[config.mk]
export PLATFORM = asap7
export DESIGN_NAME = seg_scan_mux
export DESIGN_NICKNAME = d
export VERILOG_FILES = /design/src/rtl/seg_scan_mux.sv
export SDC_FILE = /design/constraint.sdc
export NUM_CORES = 1
export LEC_CHECK = 0
export BUFFER_PORTS_ARGS = -buffer_cell BUFx2_ASAP7_75t_R
export CAP_MARGIN = 10
export CORE_ASPECT_RATIO = 0.9
export CORE_MARGIN = 1
export CORE_UTILIZATION = 58
export CORNER = TC
export CTS_BUF_LIST = BUFx4_ASAP7_75t_R
export DETAILED_ROUTE_END_ITERATION = 8
export GPL_TIMING_DRIVEN = 0
export MAX_ROUTING_LAYER = M5
export PLACE_DENSITY = 0.83
export SYNTH_ARGS = -nofsm -noshare
export SYNTH_HDL_FRONTEND = slang
export SYNTH_SLANG_ARGS = --single-unit
[constraint.sdc]
# times in ps, capacitances in fF
create_clock -name clk -period 410 [get_ports clk]
set_clock_uncertainty 5 [all_clocks]
set_input_delay 20.5 -clock clk [delete_from_list [all_inputs] [get_ports clk]]
set_output_delay 20.5 -clock clk [all_outputs]
set_load 2 [all_outputs]
[src/rtl/seg_scan_mux.sv]
// Time-multiplexed 7-segment driver: prescaled digit scan, per-frame input
// snapshot, hex/legacy decode, dp, blank mask, leading-zero suppression, polarity.
module seg_scan_mux #(
  parameter int DIGITS         = 4,
  parameter int CLK_DIV        = 4,
  parameter bit SEG_ACTIVE_LOW = 1'b0,
  parameter bit POS_ACTIVE_LOW = 1'b0
) (
  input  logic                  clk,
  input  logic                  rst_n,
  input  logic [4*DIGITS-1:0]   data_bus,
  input  logic [DIGITS-1:0]     dp_in,
  input  logic [DIGITS-1:0]     blank_mask,
  input  logic                  hex_mode,
  input  logic                  lz_en,
  output logic [DIGITS-1:0]     pos,
  output logic [7:0]            seg
);

  localparam int CW = (CLK_DIV > 1) ? $clog2(CLK_DIV) : 1;
  localparam int IW = (DIGITS > 1) ? $clog2(DIGITS) : 1;
  localparam logic [CW-1:0] CNT_LAST = CW'(CLK_DIV - 1);
  localparam logic [IW-1:0] IDX_LAST = IW'(DIGITS - 1);

  logic [CW-1:0]            cnt_q, cnt_d;
  logic [IW-1:0]            idx_q, idx_d;
  logic [DIGITS-1:0]        pos_q, pos_d;
  logic [7:0]               seg_q, seg_d;

  logic [DIGITS-1:0][3:0]   snap_nib_q;
  logic [DIGITS-1:0]        snap_dp_q;
  logic [DIGITS-1:0]        snap_blank_q;
  logic                     snap_hex_q;
  logic                     snap_lz_q;

  logic                     tick;
  logic                     frame_start;
  logic                     live;
  logic [3:0]               cur_nib;
  logic                     cur_dp;
  logic                     cur_blank;
  logic                     cur_hex;
  logic                     suppress;
  logic [DIGITS-1:0]        upper_zero;

  function automatic logic [6:0] decode7(input logic [3:0] nib, input logic hex);
    logic [6:0] s;
    case (nib)
      4'h0:    s = 7'h3F;
      4'h1:    s = 7'h06;
      4'h2:    s = 7'h5B;
      4'h3:    s = 7'h4F;
      4'h4:    s = 7'h66;
      4'h5:    s = 7'h6D;
      4'h6:    s = 7'h7D;
      4'h7:    s = 7'h07;
      4'h8:    s = 7'h7F;
      4'h9:    s = 7'h6F;
      // Legacy mode: 10 = dash, 11 = blank, 12..15 = segment d only
      4'hA:    s = hex ? 7'h77 : 7'h40;
      4'hB:    s = hex ? 7'h7C : 7'h00;
      4'hC:    s = hex ? 7'h39 : 7'h08;
      4'hD:    s = hex ? 7'h5E : 7'h08;
      4'hE:    s = hex ? 7'h79 : 7'h08;
      4'hF:    s = hex ? 7'h71 : 7'h08;
      default: s = 7'h00;
    endcase
    return s;
  endfunction

  // Prescaler and digit index advance
  always_comb begin
    // NOTE: every always_comb output gets a default first so no path leaves it unassigned (no latch).
    tick        = (cnt_q == CNT_LAST);
    cnt_d       = tick ? '0 : cnt_q + CW'(1);
    idx_d       = (idx_q == IDX_LAST) ? '0 : idx_q + IW'(1);
    frame_start = tick && (idx_d == '0);
  end

  // upper_zero[i] is set when nibbles i..DIGITS-1 of the snapshot are all zero
  always_comb begin
    logic run;
    run        = 1'b1;
    upper_zero = '0;
    for (int i = DIGITS - 1; i >= 0; i--) begin
      run           = run & (snap_nib_q[i] == 4'h0);
      upper_zero[i] = run;
    end
  end

  // Digit 0 decodes from the live bus on the edge that captures the snapshot
  always_comb begin
    live      = (idx_d == '0);
    cur_nib   = live ? data_bus[3:0]  : snap_nib_q[idx_d];
    cur_dp    = live ? dp_in[0]       : snap_dp_q[idx_d];
    cur_blank = live ? blank_mask[0]  : snap_blank_q[idx_d];
    cur_hex   = live ? hex_mode       : snap_hex_q;
    suppress  = !live && snap_lz_q && upper_zero[idx_d];

    seg_d = {cur_dp, suppress ? 7'h00 : decode7(cur_nib, cur_hex)};
    if (cur_blank) seg_d = 8'h00;
    pos_d = DIGITS'(1) << idx_d;
  end

  always_ff @(posedge clk) begin
    if (!rst_n) begin
      // NOTE: state uses non-blocking assignments so all flops update from pre-edge values.
      cnt_q        <= '0;
      idx_q        <= IDX_LAST;
      pos_q        <= '0;
      seg_q        <= '0;
      // NOTE: the snapshot is ordinary flops, reset with the rest so the display state is fully defined.
      snap_nib_q   <= '0;
      snap_dp_q    <= '0;
      snap_blank_q <= '0;
      snap_hex_q   <= 1'b0;
      snap_lz_q    <= 1'b0;
    end else begin
      cnt_q <= cnt_d;
      if (tick) begin
        idx_q <= idx_d;
        pos_q <= pos_d;
        seg_q <= seg_d;
      end
      if (frame_start) begin
        snap_nib_q   <= data_bus;
        snap_dp_q    <= dp_in;
        snap_blank_q <= blank_mask;
        snap_hex_q   <= hex_mode;
        snap_lz_q    <= lz_en;
      end
    end
  end

  // Polarity is applied after the registers, so reset values are inverted as well
  assign pos = pos_q ^ {DIGITS{POS_ACTIVE_LOW}};
  assign seg = seg_q ^ {8{SEG_ACTIVE_LOW}};

endmodule
[asap7_excerpts/config.mk]
# From asap7/config.mk (excerpt)
# The design's config.mk overrides what is set with ?=.
export DONT_USE_CELLS          = *x1p*_ASAP7* *xp*_ASAP7*
export DONT_USE_CELLS          += SDF* ICG*
export MIN_ROUTING_LAYER       ?= M2
export MIN_CLK_ROUTING_LAYER   ?= M4
export MAX_ROUTING_LAYER       ?= M7
[asap7_excerpts/tech.lef]
# From asap7/lef/asap7_tech_1x_201209.lef (excerpt)
LAYER M1
  TYPE ROUTING ;
  DIRECTION VERTICAL ;
  PITCH 0.036 ;
  WIDTH 0.018 ;
END M1
LAYER M2
  TYPE ROUTING ;
  DIRECTION HORIZONTAL ;
  WIDTH 0.018 ;
  PITCH 0.045 0.036 ;
END M2
LAYER M3
  TYPE ROUTING ;
  DIRECTION VERTICAL ;
  PITCH 0.036 ;
  WIDTH 0.018 ;
END M3
LAYER M4
  TYPE ROUTING ;
  DIRECTION HORIZONTAL ;
  PITCH 0.048 ;
  WIDTH 0.024 ;
END M4
LAYER M5
  TYPE ROUTING ;
  DIRECTION VERTICAL ;
  PITCH 0.048 ;
  WIDTH 0.024 ;
END M5
LAYER M6
  TYPE ROUTING ;
  DIRECTION HORIZONTAL ;
  PITCH 0.064 ;
  WIDTH 0.032 ;
END M6
LAYER M7
  TYPE ROUTING ;
  DIRECTION VERTICAL ;
  PITCH 0.064 ;
  WIDTH 0.032 ;
  TYPE ROUTING ;
  DIRECTION VERTICAL ;
END M7
# From asap7/lef/asap7sc7p5t_28_R_1x_220121a.lef (excerpt)
SITE asap7sc7p5t
  CLASS CORE ;
  SIZE 0.054 BY 0.270 ;
END asap7sc7p5t
[asap7_excerpts/setRC.tcl]
# From asap7/setRC.tcl (excerpt)
# Resistance in kohm and capacitance in fF, per um of wire. Final timing uses extracted values instead.
set_layer_rc -layer M2 -resistance 4.62311E-02 -capacitance 1.84542E-01
set_layer_rc -layer M3 -resistance 3.63251E-02 -capacitance 1.53955E-01
set_layer_rc -layer M4 -resistance 2.03083E-02 -capacitance 1.89434E-01
set_layer_rc -layer M5 -resistance 1.93005E-02 -capacitance 1.71593E-01
set_layer_rc -layer M6 -resistance 1.18619E-02 -capacitance 1.76146E-01
set_layer_rc -layer M7 -resistance 1.25311E-02 -capacitance 1.47030E-01
set_wire_rc -signal -resistance 3.23151E-02 -capacitance 1.73323E-01
set_wire_rc -clock -resistance 5.13971E-02 -capacitance 1.44549E-01
[asap7_excerpts/cells.lib]
/* An excerpt, not the whole library; the values are those that the flow read. Cells: for some kinds
   of gate, the type with the most instances after synthesis of the first run. Some cells of the
   worst setup path after synthesis of the first run are included. Delay tables are given for some
   arcs of that path, cut to the rows and columns near its slews and loads. Further tables are
   examples, with their first few index points only. All files have the units and conditions of the
   first. Everything else is left out. */
/* asap7/lib/NLDM/asap7sc7p5t_AO_RVT_TT_nldm_211120.lib.gz */
library (asap7sc7p5t_AO_RVT_TT_nldm_211120) {
  delay_model : table_lookup;
  capacitive_load_unit (1,ff);
  leakage_power_unit : "1pW";
  time_unit : "1ps";
  voltage_unit : "1V";
  nom_temperature : 25;
  nom_voltage : 0.7;
  operating_conditions (PVT_0P7V_25C) {
    process : 1;
    temperature : 25;
    voltage : 0.7;
  }
  cell (AO21x1_ASAP7_75t_R) {
    area : 0.08748;
    leakage_power () {
      value : 121.333;
    }
    pin (Y) {
      direction : output;
      function : "(A1 * A2) + (B)";
    }
    pin (A1) {
      direction : input;
      capacitance : 0.556025;
    }
    pin (A2) {
      direction : input;
      capacitance : 0.57002;
    }
    pin (B) {
      direction : input;
      capacitance : 0.570737;
    }
  }
}
/* asap7/lib/NLDM/asap7sc7p5t_INVBUF_RVT_TT_nldm_220122.lib.gz */
library (asap7sc7p5t_INVBUF_RVT_TT_nldm_211120) {
  lu_table_template (delay_template_7x7_x1) {
    variable_1 : input_net_transition;
    variable_2 : total_output_net_capacitance;
  }
  cell (INVx1_ASAP7_75t_R) {
    area : 0.04374;
    leakage_power () {
      value : 51.1588;
    }
    pin (Y) {
      direction : output;
      function : "!A";
    }
    pin (A) {
      direction : input;
      capacitance : 0.619928;
    }
  }
  cell (INVx4_ASAP7_75t_R) {
    area : 0.08748;
    pin (Y) {
      direction : output;
      function : "!A";
      timing () {
        related_pin : "A";
        timing_sense : negative_unate;
        timing_type : combinational;
        cell_fall (delay_template_7x7_x1) {
          index_1 ("40, 80");
          index_2 ("5.76, 11.52, 23.04");
          values ( \
            "17.405, 24.3913, 34.9901", \
            "23.0462, 32.7445, 46.9008" \
          );
        }
      }
    }
    pin (A) {
      direction : input;
      capacitance : 2.33645;
    }
  }
}
/* asap7/lib/NLDM/asap7sc7p5t_OA_RVT_TT_nldm_211120.lib.gz */
library (asap7sc7p5t_OA_RVT_TT_nldm_211120) {
  cell (OA211x2_ASAP7_75t_R) {
    area : 0.11664;
    leakage_power () {
      value : 158.446;
    }
    pin (Y) {
      direction : output;
      function : "(A1 * B * C) + (A2 * B * C)";
    }
    pin (A1) {
      direction : input;
      capacitance : 0.488092;
    }
    pin (A2) {
      direction : input;
      capacitance : 0.516908;
    }
    pin (B) {
      direction : input;
      capacitance : 0.393812;
    }
    pin (C) {
      direction : input;
      capacitance : 0.404454;
    }
  }
}
/* asap7/lib/NLDM/asap7sc7p5t_SEQ_RVT_TT_nldm_220123.lib */
library (asap7sc7p5t_SEQ_RVT_TT_nldm_220123) {
  lu_table_template (delay_template_7x7) {
    variable_1 : input_net_transition;
    variable_2 : total_output_net_capacitance;
  }
  power_lut_template (passive_power_template_7x1) {
    variable_1 : input_transition_time;
  }
  cell (DFFHQNx1_ASAP7_75t_R) {
    area : 0.2916;
    leakage_power () {
      value : 229.737;
    }
    pin (QN) {
      direction : output;
      function : "IQN";
      timing () {
        related_pin : "CLK";
        timing_sense : non_unate;
        timing_type : rising_edge;
        cell_rise (delay_template_7x7) {
          index_1 ("5, 10");
          index_2 ("1.44, 2.88, 5.76");
          values ( \
            "51.7585, 59.6949, 73.0025", \
            "53.4897, 61.4278, 74.7336" \
          );
        }
      }
    }
    pin (CLK) {
      direction : input;
      capacitance : 0.474736;
      internal_power () {
        when : "(!D * !QN)";
        fall_power (passive_power_template_7x1) {
          index_1 ("5, 10, 20");
          values ( \
            "0.573837, 0.570405, 0.564506" \
          );
        }
      }
    }
    pin (D) {
      direction : input;
      capacitance : 0.558822;
    }
    ff (IQN,IQNN) {
      clocked_on : "CLK";
      next_state : "!D";
    }
  }
}
/* asap7/lib/NLDM/asap7sc7p5t_SIMPLE_RVT_TT_nldm_211120.lib.gz */
library (asap7sc7p5t_SIMPLE_RVT_TT_nldm_211120) {
  lu_table_template (delay_template_7x7_x1) {
    variable_1 : input_net_transition;
    variable_2 : total_output_net_capacitance;
  }
  cell (AND2x4_ASAP7_75t_R) {
    area : 0.1458;
    pin (Y) {
      direction : output;
      function : "(A * B)";
      timing () {
        related_pin : "B";
        timing_sense : positive_unate;
        timing_type : combinational;
        cell_fall (delay_template_7x7_x1) {
          index_1 ("10, 20, 40");
          index_2 ("2.88, 5.76");
          values ( \
            "19.9531, 23.0185", \
            "23.5853, 26.6441", \
            "29.9107, 33.0329" \
          );
        }
      }
    }
    pin (A) {
      direction : input;
      capacitance : 1.02282;
    }
    pin (B) {
      direction : input;
      capacitance : 0.986417;
    }
  }
  cell (NAND2x1_ASAP7_75t_R) {
    area : 0.08748;
    leakage_power () {
      value : 91.2355;
    }
    pin (Y) {
      direction : output;
      function : "(!A) + (!B)";
      timing () {
        related_pin : "A";
        timing_sense : negative_unate;
        timing_type : combinational;
        cell_rise (delay_template_7x7_x1) {
          index_1 ("20, 40");
          index_2 ("0.72, 1.44, 2.88");
          values ( \
            "15.7507, 18.7545, 24.5881", \
            "21.3315, 25.3203, 32.1452" \
          );
        }
      }
    }
    pin (A) {
      direction : input;
      capacitance : 0.990183;
    }
    pin (B) {
      direction : input;
      capacitance : 0.990331;
    }
  }
}
## Use of the excerpt's cells after synthesis of the first run

Cells by type:

| library cell | number | area (um^2) |
|---|---|---|
| DFFHQNx1 | 36 | 10.498 |
| NAND2x1 | 29 | 2.537 |
| OA211x2 | 26 | 3.033 |
| AO21x1 | 18 | 1.575 |
| INVx1 | 18 | 0.787 |
| AND2x4 | 5 | 0.729 |
| INVx4 | 1 | 0.087 |
| types not in the excerpt (27) | 98 | 10.906 |
| total | 231 | 30.151 |

## Cell delays on the worst setup path before layout of the first run

Ideal clock, no wire load.

- Path type: flip-flop to flip-flop
- Clock arrival at the launching flip-flop: 0.0 ps

Arcs:

| library cell | pins | edge in and out | input transition (ps) | output load (fF) | cell delay (ps) | arrival at the output (ps) |
|---|---|---|---|---|---|---|
| DFFHQNx1 | CLK to QN | rise to rise | 0.0 | 4.59 | 65.9 | 65.9 |
| INVx4 | A to Y | rise to fall | 51.2 | 7.97 | 21.9 | 87.8 |
| AND2x4 | B to Y | fall to fall | 24.7 | 1.79 | 23.9 | 111.7 |
| OR3x1 | C to Y | fall to fall | 8.2 | 3.50 | 40.4 | 152.2 |
| NAND2x1 | A to Y | fall to rise | 30.1 | 2.17 | 25.3 | 177.4 |
| BUFx6f | A to Y | rise to rise | 29.7 | 6.90 | 25.4 | 202.9 |
| AO221x1 | C to Y | rise to rise | 14.9 | 0.57 | 20.5 | 223.4 |
| AO21x1 | A2 to Y | rise to rise | 12.6 | 0.47 | 17.9 | 241.3 |
| AO33x2 | B2 to Y | rise to rise | 8.9 | 0.56 | 27.5 | 268.8 |

- Data arrival time: 268.8 ps
- Required time: 384.6 ps
- Slack: 115.8 ps

==> results of run 1 <==
==> cells in the mapped netlist, drive strengths merged <==
| master | n | area, µm² |
|---|---|---|
| AO211 | 1 | 0.233 |
| NOR2 | 7 | 0.671 |
| OAI21 | 2 | 0.233 |
| AOI21 | 1 | 0.117 |
| AO21 | 19 | 1.68 |
| AND3 | 2 | 0.175 |
| AND2 | 18 | 1.87 |
| AO33 | 2 | 0.292 |
| OAI22 | 1 | 0.146 |
| OA211 | 26 | 3.03 |
| NAND2 | 34 | 3.27 |
| OA21 | 7 | 0.714 |
| OR3 | 9 | 0.816 |
| AO221 | 7 | 1.02 |
| BUF | 16 | 1.55 |
| AND4 | 5 | 0.510 |
| XOR2 | 1 | 0.160 |
| OR2 | 4 | 0.350 |
| INV | 19 | 0.875 |
| AOI22 | 1 | 0.146 |
| DFFHQN | 36 | 10.5 |
| XNOR2 | 4 | 0.671 |
| AO32 | 7 | 0.816 |
| NOR3 | 2 | 0.321 |
==> report_power, final <==
part           leakage [nW]  switching [W]  internal (W)  total (W)
clock                 0.827      0.0000379     0.0000249  0.0000627
combinational          25.3      0.0000377     0.0000438  0.0000815
sequential             7.95     0.00000450      0.000113   0.000117
total                  34.1      0.0000801      0.000181   0.000261
==> metrics by stage <==
stage	hold WS [ps]	cell area [µm²]	util
5_1_grt	3.49	36.7	0.719
3_3_place_gp	51.1	34.5	0.675
2_1_floorplan	26.4	30.2	-
4_1_cts	4.34	36.7	0.719
6_report	4.89	36.7	0.719
3_5_place_dp	51.4	34.5	0.675
==> flip-flops by register name, indices dropped and copies added (netlist names) <==
register,cells
seg,8
snap_lz_q,1
idx_q,2
pos,4
snap_blank_q,3
cnt_q,2
snap_hex_q,1
snap_nib_q,12
snap_dp_q,3
==> worst paths after layout <==
path	startpoint	to	slack, ps
setup / recovery	idx_q[0]$_SDFFE_PN1P_	seg[1]$_SDFFE_PN0P_	94
hold reg to reg	seg[1]$_SDFFE_PN0P_	seg[1]$_SDFFE_PN0P_	62
hold / removal	blank_mask[3]	snap_blank_q[3]$_SDFFE_PN0P_	5
setup reg to reg	idx_q[0]$_SDFFE_PN1P_	seg[1]$_SDFFE_PN0P_	94
==> metal layers <==
layer  part of all wire  track usage  up-vias
M1                    -            -      948
M2                 0.39        0.200     1191
M3                 0.48        0.176      119
M4                0.081       0.0323       26
M5                0.042       0.0357        0
M6                    0            -        0
M7                    0            -        -
==> cell type report <==
| class | instances | area share |
|---|---|---|
| multi-input combinational | 160 | 0.469 |
| sequential | 36 | 0.286 |
| timing repair buffer | 60 | 0.119 |
| buffer | 16 | 0.0421 |
| tap | 50 | 0.0397 |
| inverter | 19 | 0.0238 |
| clock buffer | 5 | 0.0139 |
| clock inverter | 3 | 0.00596 |
==> logic make-up (layout without fill, tap and decap cells) <==
logic type | count (synthesis) | after routing | synth area share
flops | 36 | 36 | 0.348
simple gates | 81 | 81 | 0.265
buf+inv | 35 | 103 | 0.0803
compound gates | 74 | 74 | 0.279
xor+xnor | 5 | 5 | 0.0276
==> what timing repair did <==
| item | 4_1_cts | 5_1_grt |
|---|---|---|
| hold endpoints to repair | 22 | 0 |
| resized for setup | 0 | 0 |
| hold buffers | 21 | 0 |
==> worst register-to-register path: cells and delay by family (launching register included) <==
kind	cells	stage delay, ps
AOI/OAI and AO/OA	4	115
and+or+nand+nor	2	55
DFF	1	75
buffers and inverters	2	53
==> summary.txt, run 1 <==
number of antenna-violating nets in the routed design: 0
most common cell after layout, fill and taps aside: BUFx2_ASAP7_75t_R
instance count of the mapped netlist: 231
Final Slew Violations: 0
unrepaired setup endpoints after global routing: no
Reg2Reg Depth: 8
number of buffers added for setup after CTS: 0
final worst setup slack: 94.4 ps
power density over the cells: 7120 mW/mm²
synthesis warning total: 1
area of combinational cells with multiple inputs: 17.2 µm²
area taken by flip-flops and latches: 10.5 µm²
Mapped Nets: 259
required time worst endpoint: 449 ps
proportion of layout cells with a drive suffix above 1: 0.518
mapped cell area: 30.2 µm²
Tcrit/Tclk final: 0.770
Crit path buffers/inverters: 2
CTS tree: done
commonest non-fill, non-tap cells in the layout: 72 x BUFx2_ASAP7_75t_R, 36 x DFFHQNx1_ASAP7_75t_R, 29 x NAND2x1_ASAP7_75t_R, 26 x OA211x2_ASAP7_75t_R
number of standard cells in the final layout excluding fillers: 349
sum of M3 wire segment lengths after detailed routing: 282 µm
routed length per placed instance: 1.69 µm
number of clock sinks: 36
Distinct cells, synth: 34
outcome: finished clean
number of flip-flops and latches in the synthesized netlist: 36
clock root buffer: BUFx4_ASAP7_75t_R
critical path arrival: 355 ps
Maximum Capacitance Violations: 0
wl on M2: 232 µm
detailed-router iteration count before antenna repair: 4
CP startpoint kind: flip-flop
overall routing resource usage: 0.118
Worst Path Max Fanout: 10
Fin Setup TNS: 0 ps
DRC violation count after routing: 0
Post-Syn Area per Cell: 0.131 µm²
final routed wirelength across all metal layers: 590 µm
wire length of the first global-routing pass: 968 µm
total inserted antenna cells: 0
layout filler cell count: 266
Worst Setup End Kind: flip-flop
Largest delay share family, worst path: compound AO/OA/AOI/OAI gates
number of top-level design ports: 40
sequential area share after synthesis: 0.348
path type of the worst min-delay path: in -> reg
via count normalized by instance count: 6.54
worst-skew pair later-pin latency: 57 ps
Total Nets Final: 326
WP depth: 8
number of buffers between clock root and the deepest sink: 2
most prevalent standard cell on the critical path: AO221x1_ASAP7_75t_R
total count of hold-check failures in the final report: 0
signed area change from the synthesized netlist to the final layout: 21.8%
Die Span Y: 8.84 µm
count of final setup violators: 0
dpl ws: 96.5 ps
vias: 2284
full die area: 84.9 µm²
CTS Buf Count: 5
crit path time final: 316 ps
relative slew slack: 0.816
Core ar.: 51.0 µm²
last weighted congestion value of the routability-driven placer: 0.557
slowest stage delay, CP: 75 ps
clk slew on worst S/H paths: 25 ps
violation count after the first detailed-routing iteration: 46
overflow left after global routing: 0
M4 layer wire length in the routed design: 48 µm
Tightest Pin Transition: 58.8 ps
Port Buffer Count: 39
maximum number of pins on one net before global-route repair: 13
leakage power total: 34.1 nW
CP max stage cell: DFFHQNx1_ASAP7_75t_R
vias in the first global route: 2188
type of the worst setup path: reg -> reg
level count of the clock H-tree: 2
row count: 25
floorplan die width: 9.60 µm
hold path depth: 3
sequence of cells on the critical path: INVx4, BUFx12f, NOR2x1, OR3x2, AO221x1, OAI22x1, AO221x1, AO32x1
HPWL reported at the end of detailed placement: 435 µm
total power: 0.000261 W
worst-case vdd ir drop: 1.35 mV
total placed cells including tap cells: 320
Initial Utilization: 0.591
maximum achievable frequency: 3.17 GHz
Note: power is estimated with default switching activity, not from simulation.
==> inputs of run 2 (changes only) <==
- clock period: 410 -> 298 ps (I/O delays scaled with it)
==> summary.txt, run 2 (same netlist as run 1, synthesis figures left out) <==
maximum number of pins on one net before global-route repair: 13 (unchanged)
type of the worst setup path: reg -> reg
clock root buffer: BUFx4_ASAP7_75t_R
violation count after the first detailed-routing iteration: 43 (-6.5%)
HP Start: blank_mask[1]
relative slew slack: 0.844 (+0.0280)
hold path depth: 3 (unchanged)
sequence of cells on the critical path: INVx4, BUFx12f, NOR2x2, OR3x2, AO221x1, OAI22x1, AO221x1, AO32x1
Worst Setup End Kind: flip-flop
commonest non-fill, non-tap cells in the layout: 86 x BUFx2_ASAP7_75t_R, 35 x DFFHQNx1_ASAP7_75t_R, 28 x NAND2x1_ASAP7_75t_R, 26 x OA211x2_ASAP7_75t_R, 18 x INVx1_ASAP7_75t_R
clk slew on worst S/H paths: 25 ps (about the same)
number of clock sinks: 36 (unchanged)
proportion of layout cells with a drive suffix above 1: 0.566 (+0.0476)
most prevalent standard cell on the critical path: AO221x1_ASAP7_75t_R
most flop-heavy register: snap_nib_q
Largest delay share family, worst path: compound AO/OA/AOI/OAI gates
vias: 2372 (+3.9%)
Initial Utilization: 0.591 (unchanged)
worst-case vdd ir drop: 1.89 mV (+40%)
Post-Layout Inst Area: 38.4 µm² (+4.6%)
floorplan die width: 9.60 µm (unchanged)
final worst setup slack: -11.8 ps (-106 ps)
overflow left after global routing: 0 (unchanged)
Port Buffer Count: 39 (unchanged)
number of top-level design ports: 40 (unchanged)
signed area change from the synthesized netlist to the final layout: 27.3%
total inserted antenna cells: 0 (unchanged)
overall routing resource usage: 0.119 (+0.000790)
CTS tree: done
final routed wirelength across all metal layers: 607 µm (+2.9%)
WP depth: 8 (unchanged)
capture instance of the worst register-to-register path: seg[1]$_SDFFE_PN0P_
worst setup path end: seg[1]$_SDFFE_PN0P_
max FFs per register: 12 (unchanged)
reg-to-reg startpoint: idx_q[0]$_SDFFE_PN1P_
M2 track demand over resource: 0.203 (+0.00315)
global routing usage on M4: 0.0323 (unchanged)
slowest stage delay, CP: 77 ps (+2 ps)
slack of the worst reg-to-reg path: -12 ps (-106 ps)
unrepaired setup endpoints after global routing: yes
failing checks: negative setup slack
number of buffers between clock root and the deepest sink: 2 (unchanged)
final-layout worst hold slack: 1.34 ps (-3.55 ps)
worst-skew pair later-pin latency: 57 ps (about the same)
outcome: complete, but fails checks
count of final setup violators: 6 (+6)
via count normalized by instance count: 6.45 (-1.5%)
number of antenna-violating nets in the routed design: 0 (unchanged)
critical path arrival: 349 ps (-6 ps)
Reg2Reg Depth: 8 (unchanged)
Critical Path Start: idx_q[0]$_SDFFE_PN1P_
total count of hold-check failures in the final report: 0 (unchanged)
last weighted congestion value of the routability-driven placer: 0.557 (unchanged)
HPWL reported at the end of detailed placement: 435 µm (unchanged)
Tightest Pin Transition: 49.8 ps (-8.98 ps)
DRC violation count after routing: 0 (unchanged)
M3 GRT Util: 0.176 (+0.000376)
crit path time final: 310 ps (-5.86 ps)
Tcrit/Tclk final: 1.04 (+0.270)
required time worst endpoint: 337 ps (-112 ps)
row count: 25 (unchanged)
CTS Buf Count: 5 (unchanged)
level count of the clock H-tree: 2 (unchanged)
Final Slew Violations: 0 (unchanged)
most common cell after layout, fill and taps aside: BUFx2_ASAP7_75t_R
Die Span Y: 8.84 µm (unchanged)
vias in the first global route: 2224 (+1.6%)
CP max stage cell: DFFHQNx2_ASAP7_75t_R
layout filler cell count: 243 (-8.6%)
most crowded layer after global routing: M2
detailed-router iteration count before antenna repair: 4 (unchanged)
power density over the cells: 9490 mW/mm² (+33%)
wire length of the first global-routing pass: 980 µm (+1.2%)
Crit path buffers/inverters: 2 (unchanged)
Worst Path Max Fanout: 8 (-2)
Core ar.: 51.0 µm² (unchanged)
CP startpoint kind: flip-flop
maximum achievable frequency: 3.23 GHz (+1.9%)
Maximum Capacitance Violations: 0 (unchanged)
Total Nets Final: 345 (+5.8%)
cell area after placement: 34.5 µm² (unchanged)
routed length per placed instance: 1.65 µm (-2.4%)
leakage power total: 36.2 nW (+6.3%)
full die area: 84.9 µm² (unchanged)
path type of the worst min-delay path: in -> reg
## run 2: cell count changes in the layout (fill, tap and decap cells not counted)
cell / previous run / this run
DFFHQNx1_ASAP7_75t_R: 36 / 35
OR3x1_ASAP7_75t_R: 7 / 6
OR3x2_ASAP7_75t_R: 2 / 3
NAND2x2_ASAP7_75t_R: 5 / 6
NOR2x1_ASAP7_75t_R: 6 / 4
BUFx3_ASAP7_75t_R: 0 / 5
AO21x1_ASAP7_75t_R: 18 / 17
BUFx2_ASAP7_75t_R: 72 / 86
NOR2x2_ASAP7_75t_R: 1 / 3
NAND2x1_ASAP7_75t_R: 29 / 28
AO21x2_ASAP7_75t_R: 1 / 2
DFFHQNx2_ASAP7_75t_R: 0 / 1
## run 2: cell type report
cell class | count | area (µm²) | area share
Tap cell | 50 | 1.46 | 0.0380
Clock buffer | 5 | 0.510 | 0.0133
Sequential cell | 36 | 10.5 | 0.274
Buffer | 16 | 1.56 | 0.0406
Timing Repair Buffer | 79 | 5.82 | 0.152
Inverter | 19 | 0.875 | 0.0228
Clock inverter | 3 | 0.219 | 0.00570
Multi-Input combinational cell | 160 | 17.4 | 0.454
## run 2: worst register-to-register path, delay by kind of cell, from the launching register on
family,cells,stage delay [ps]
compound gates,4,113
buf+inv,2,49
flops,1,77
simple gates,2,53
## run 2: repair_timing
| action | in CTS | in global routing |
|---|---|---|
| setup buffers | 3 | 1 |
| setup endpoints to repair | 16 | 16 |
| hold endpoints to repair | 23 | 8 |
| gates resized for setup | 6 | 1 |
| hold buffers | 28 | 8 |
| pin swaps | 12 | 10 |
## run 2: worst min-delay path by stage
stage / slack, ps / endpoint
2_1_floorplan: 21 / pos[0]$_SDFFE_PN0P_
6_report: 1 / snap_blank_q[1]$_SDFFE_PN0P_
5_1_grt: 0.03 / snap_nib_q[5]$_SDFFE_PN0P_
3_3_place_gp: 46 / snap_dp_q[2]$_SDFFE_PN0P_
4_1_cts: 0.01 / snap_blank_q[2]$_SDFFE_PN0P_
3_5_place_dp: 46 / snap_dp_q[2]$_SDFFE_PN0P_
## run 2: per-stage QoR
stage | setup TNS, ps | cells | total power, W | setup slack, ps | util
detailed placement | -85.9 | 320 | 0.000274 | -15.5 | 0.675
finish | -45.6 | 368 | 0.000364 | -11.8 | 0.752
global placement | -89.6 | 320 | 0.000273 | -15.7 | 0.675
CTS | -35.6 | 359 | 0.000362 | -10.5 | 0.739
floorplan | 0 | 231 | 0.000256 | 3.81 | -
global route | -88.3 | 368 | 0.000374 | -17.9 | 0.752
## run 2: where the power goes
part	leakage [nW]	total, W	internal (W)	switching [W]
clock network	0.827	0.0000859	0.0000342	0.0000517
logic	27.4	0.000117	0.0000641	0.0000533
registers	8.00	0.000161	0.000155	0.00000626
total	36.2	0.000364	0.000253	0.000111
## run 2: per-layer routing
metal,share of wire,up-vias,wire [µm]
M7,0,-,0
M6,0,0,0
M5,0.038,0,23
M4,0.086,31,52
M3,0.49,132,298
M2,0.38,1224,232
M1,-,985,-
==> inputs of run 3 (changes only) <==
- HOLD_SLACK_MARGIN: not set -> 15.0
==> summary.txt, run 3 (same netlist as run 1, synthesis figures left out) <==
cell area after placement: 34.5 µm² (unchanged)
full die area: 84.9 µm² (unchanged)
Die Span Y: 8.84 µm (unchanged)
capture instance of the worst register-to-register path: seg[1]$_SDFFE_PN0P_
CTS Buf Count: 5 (unchanged)
Fin Setup TNS: -45.9 ps (-0.335 ps)
most common cell after layout, fill and taps aside: BUFx2_ASAP7_75t_R
reg-to-reg startpoint: idx_q[0]$_SDFFE_PN1P_
violation count after the first detailed-routing iteration: 41 (-4.7%)
wire length of the first global-routing pass: 1050 µm (+6.8%)
sequence of cells on the critical path: INVx4, BUFx12f, NOR2x2, OR3x2, AO221x1, OAI22x1, AO221x1, AO32x1
most prevalent standard cell on the critical path: AO221x1_ASAP7_75t_R
most flop-heavy register: snap_nib_q
final routed wirelength across all metal layers: 636 µm (+4.8%)
hold path depth: 4 (+1)
power density over the cells: 9420 mW/mm² (-0.76%)
outcome: complete, but fails checks
worst-case vdd ir drop: 2.56 mV (+35%)
total power: 0.000367 W (+0.56%)
maximum number of pins on one net before global-route repair: 13 (unchanged)
path type of the worst min-delay path: in -> reg
Core ar.: 51.0 µm² (unchanged)
dpl ws: -15.5 ps (unchanged)
relative slew slack: 0.843 (-0.00132)
vias: 2461 (+3.8%)
total inserted antenna cells: 0 (unchanged)
floorplan die width: 9.60 µm (unchanged)
CP startpoint kind: flip-flop
Port Buffer Count: 39 (unchanged)
CTS tree: done
Total Nets Final: 352 (+2.0%)
critical path arrival: 350 ps (about the same)
M4 layer wire length in the routed design: 52 µm (unchanged)
sum of M3 wire segment lengths after detailed routing: 322 µm (+8.1%)
number of antenna-violating nets in the routed design: 0 (unchanged)
unrepaired setup endpoints after global routing: yes
Tightest Pin Transition: 50.2 ps (+0.424 ps)
Maximum Capacitance Violations: 0 (unchanged)
number of clock sinks: 36 (unchanged)
leakage power total: 36.7 nW (+1.3%)
proportion of layout cells with a drive suffix above 1: 0.575 (+0.00935)
Crit path buffers/inverters: 2 (unchanged)
required time worst endpoint: 337 ps (about the same)
Final Slew Violations: 0 (unchanged)
type of the worst setup path: reg -> reg
Worst Setup End Kind: flip-flop
Tcrit/Tclk final: 1.04 (+0.00268)
row count: 25 (unchanged)
number of buffers between clock root and the deepest sink: 2 (unchanged)
commonest non-fill, non-tap cells in the layout: 93 x BUFx2_ASAP7_75t_R, 35 x DFFHQNx1_ASAP7_75t_R, 28 x NAND2x1_ASAP7_75t_R, 26 x OA211x2_ASAP7_75t_R, 18 x INVx1_ASAP7_75t_R
vias in the first global route: 2357 (+6.0%)
total count of hold-check failures in the final report: 0 (unchanged)
clk slew on worst S/H paths: 24 ps (about the same)
signed area change from the synthesized netlist to the final layout: 29.0%
via count normalized by instance count: 6.56 (+1.8%)
slowest stage delay, CP: 77 ps (about the same)
clock root buffer: BUFx4_ASAP7_75t_R
Largest delay share family, worst path: compound AO/OA/AOI/OAI gates
level count of the clock H-tree: 2 (unchanged)
slack of the worst reg-to-reg path: -13 ps (about the same)
crit path time final: 311 ps (+0.800 ps)
overflow left after global routing: 0 (unchanged)
DRC violation count after routing: 0 (unchanged)
routed length per placed instance: 1.70 µm (+2.8%)
Worst Path Max Fanout: 8 (unchanged)
detailed-router iteration count before antenna repair: 6 (+2)
worst hold endpoint: snap_blank_q[3]$_SDFFE_PN0P_
last weighted congestion value of the routability-driven placer: 0.557 (unchanged)
count of final setup violators: 6 (unchanged)
Initial Utilization: 0.591 (unchanged)
Reg2Reg Depth: 8 (unchanged)
maximum achievable frequency: 3.22 GHz (-0.26%)
Post-Layout Inst Area: 38.9 µm² (+1.3%)
failing checks: negative setup slack
layout filler cell count: 236 (-2.9%)
max FFs per register: 12 (unchanged)
CP max stage cell: DFFHQNx2_ASAP7_75t_R
worst-skew pair later-pin latency: 56 ps (about the same)
overall routing resource usage: 0.128 (+0.00869)
HP Start: blank_mask[3]
final worst setup slack: -12.6 ps (-0.800 ps)
highest metal layer with signal wires: M5
HPWL reported at the end of detailed placement: 435 µm (unchanged)
wl on M2: 237 µm (+2.2%)
number of top-level design ports: 40 (unchanged)
run 3: report_power, final:
part / switching (W) / leakage [nW] / internal [W] / total, W
clock: 0.0000515 / 0.827 / 0.0000342 / 0.0000858
combinational: 0.0000542 / 27.9 / 0.0000652 / 0.000119
sequential: 0.00000637 / 8.00 / 0.000155 / 0.000161
run 3: area by class of cell:
cell class                 instances  area (µm²)  share of cell area
multi-input combinational        160        17.4               0.448
tap                               50        1.46              0.0375
timing repair buffer              86        6.33               0.163
clock buffer                       5       0.510              0.0131
inverter                          19       0.875              0.0225
buffer                            16        1.56              0.0401
sequential                        36        10.5               0.270
clock inverter                     3       0.219             0.00562
run 3: per-layer routing:
layer  up-vias  GRT usage
M7           -          -
M6           0          -
M5           0     0.0316
M4          32     0.0318
M3         144      0.204
M2        1285      0.208
M1        1000          -
run 3: per-stage QoR:
stage / hold WS (ps) / std cells / utilization
final: 17.6 / 375 / 0.762
after global routing: 15.1 / 375 / 0.762
after CTS: 15.5 / 374 / 0.760
after detailed placement: 45.8 / 320 / 0.675
after global placement: 45.5 / 320 / 0.675
after floorplan: 20.8 / 231 / -
run 3: worst max path at each step:
stage | from | to | slack (ps) | cells past startpoint
after global placement | idx_q[0]$_SDFFE_PN1P_ | seg[3]$_SDFFE_PN0P_ | -16 | 8
final | idx_q[0]$_SDFFE_PN1P_ | seg[1]$_SDFFE_PN0P_ | -13 | 8
after detailed placement | idx_q[0]$_SDFFE_PN1P_ | seg[1]$_SDFFE_PN0P_ | -15 | 8
after floorplan | idx_q[0]$_SDFFE_PN1P_ | seg[3]$_SDFFE_PN0P_ | 4 | 8
after global routing | idx_q[0]$_SDFFE_PN1P_ | seg[1]$_SDFFE_PN0P_ | -18 | 8
after CTS | idx_q[0]$_SDFFE_PN1P_ | seg[1]$_SDFFE_PN0P_ | -11 | 8
run 3: repair_timing:
action                                  in CTS  in global routing
setup buffers                                3                  1
endpoints found under the setup margin      16                 17
gates resized for setup                      6                  1
hold buffers                                43                  0
endpoints found under the hold margin       31                  0
pin swaps                                   12                 10
run 3: worst register-to-register path, stage by stage, from the launching register on:
cell and delay (ps):
DFFHQNx2_ASAP7_75t_R 77, INVx4_ASAP7_75t_R 25, BUFx12f_ASAP7_75t_R 24, NOR2x2_ASAP7_75t_R 9, OR3x2_ASAP7_75t_R 44, AO221x1_ASAP7_75t_R 44
OAI22x1_ASAP7_75t_R 18, AO221x1_ASAP7_75t_R 28, AO32x1_ASAP7_75t_R 25
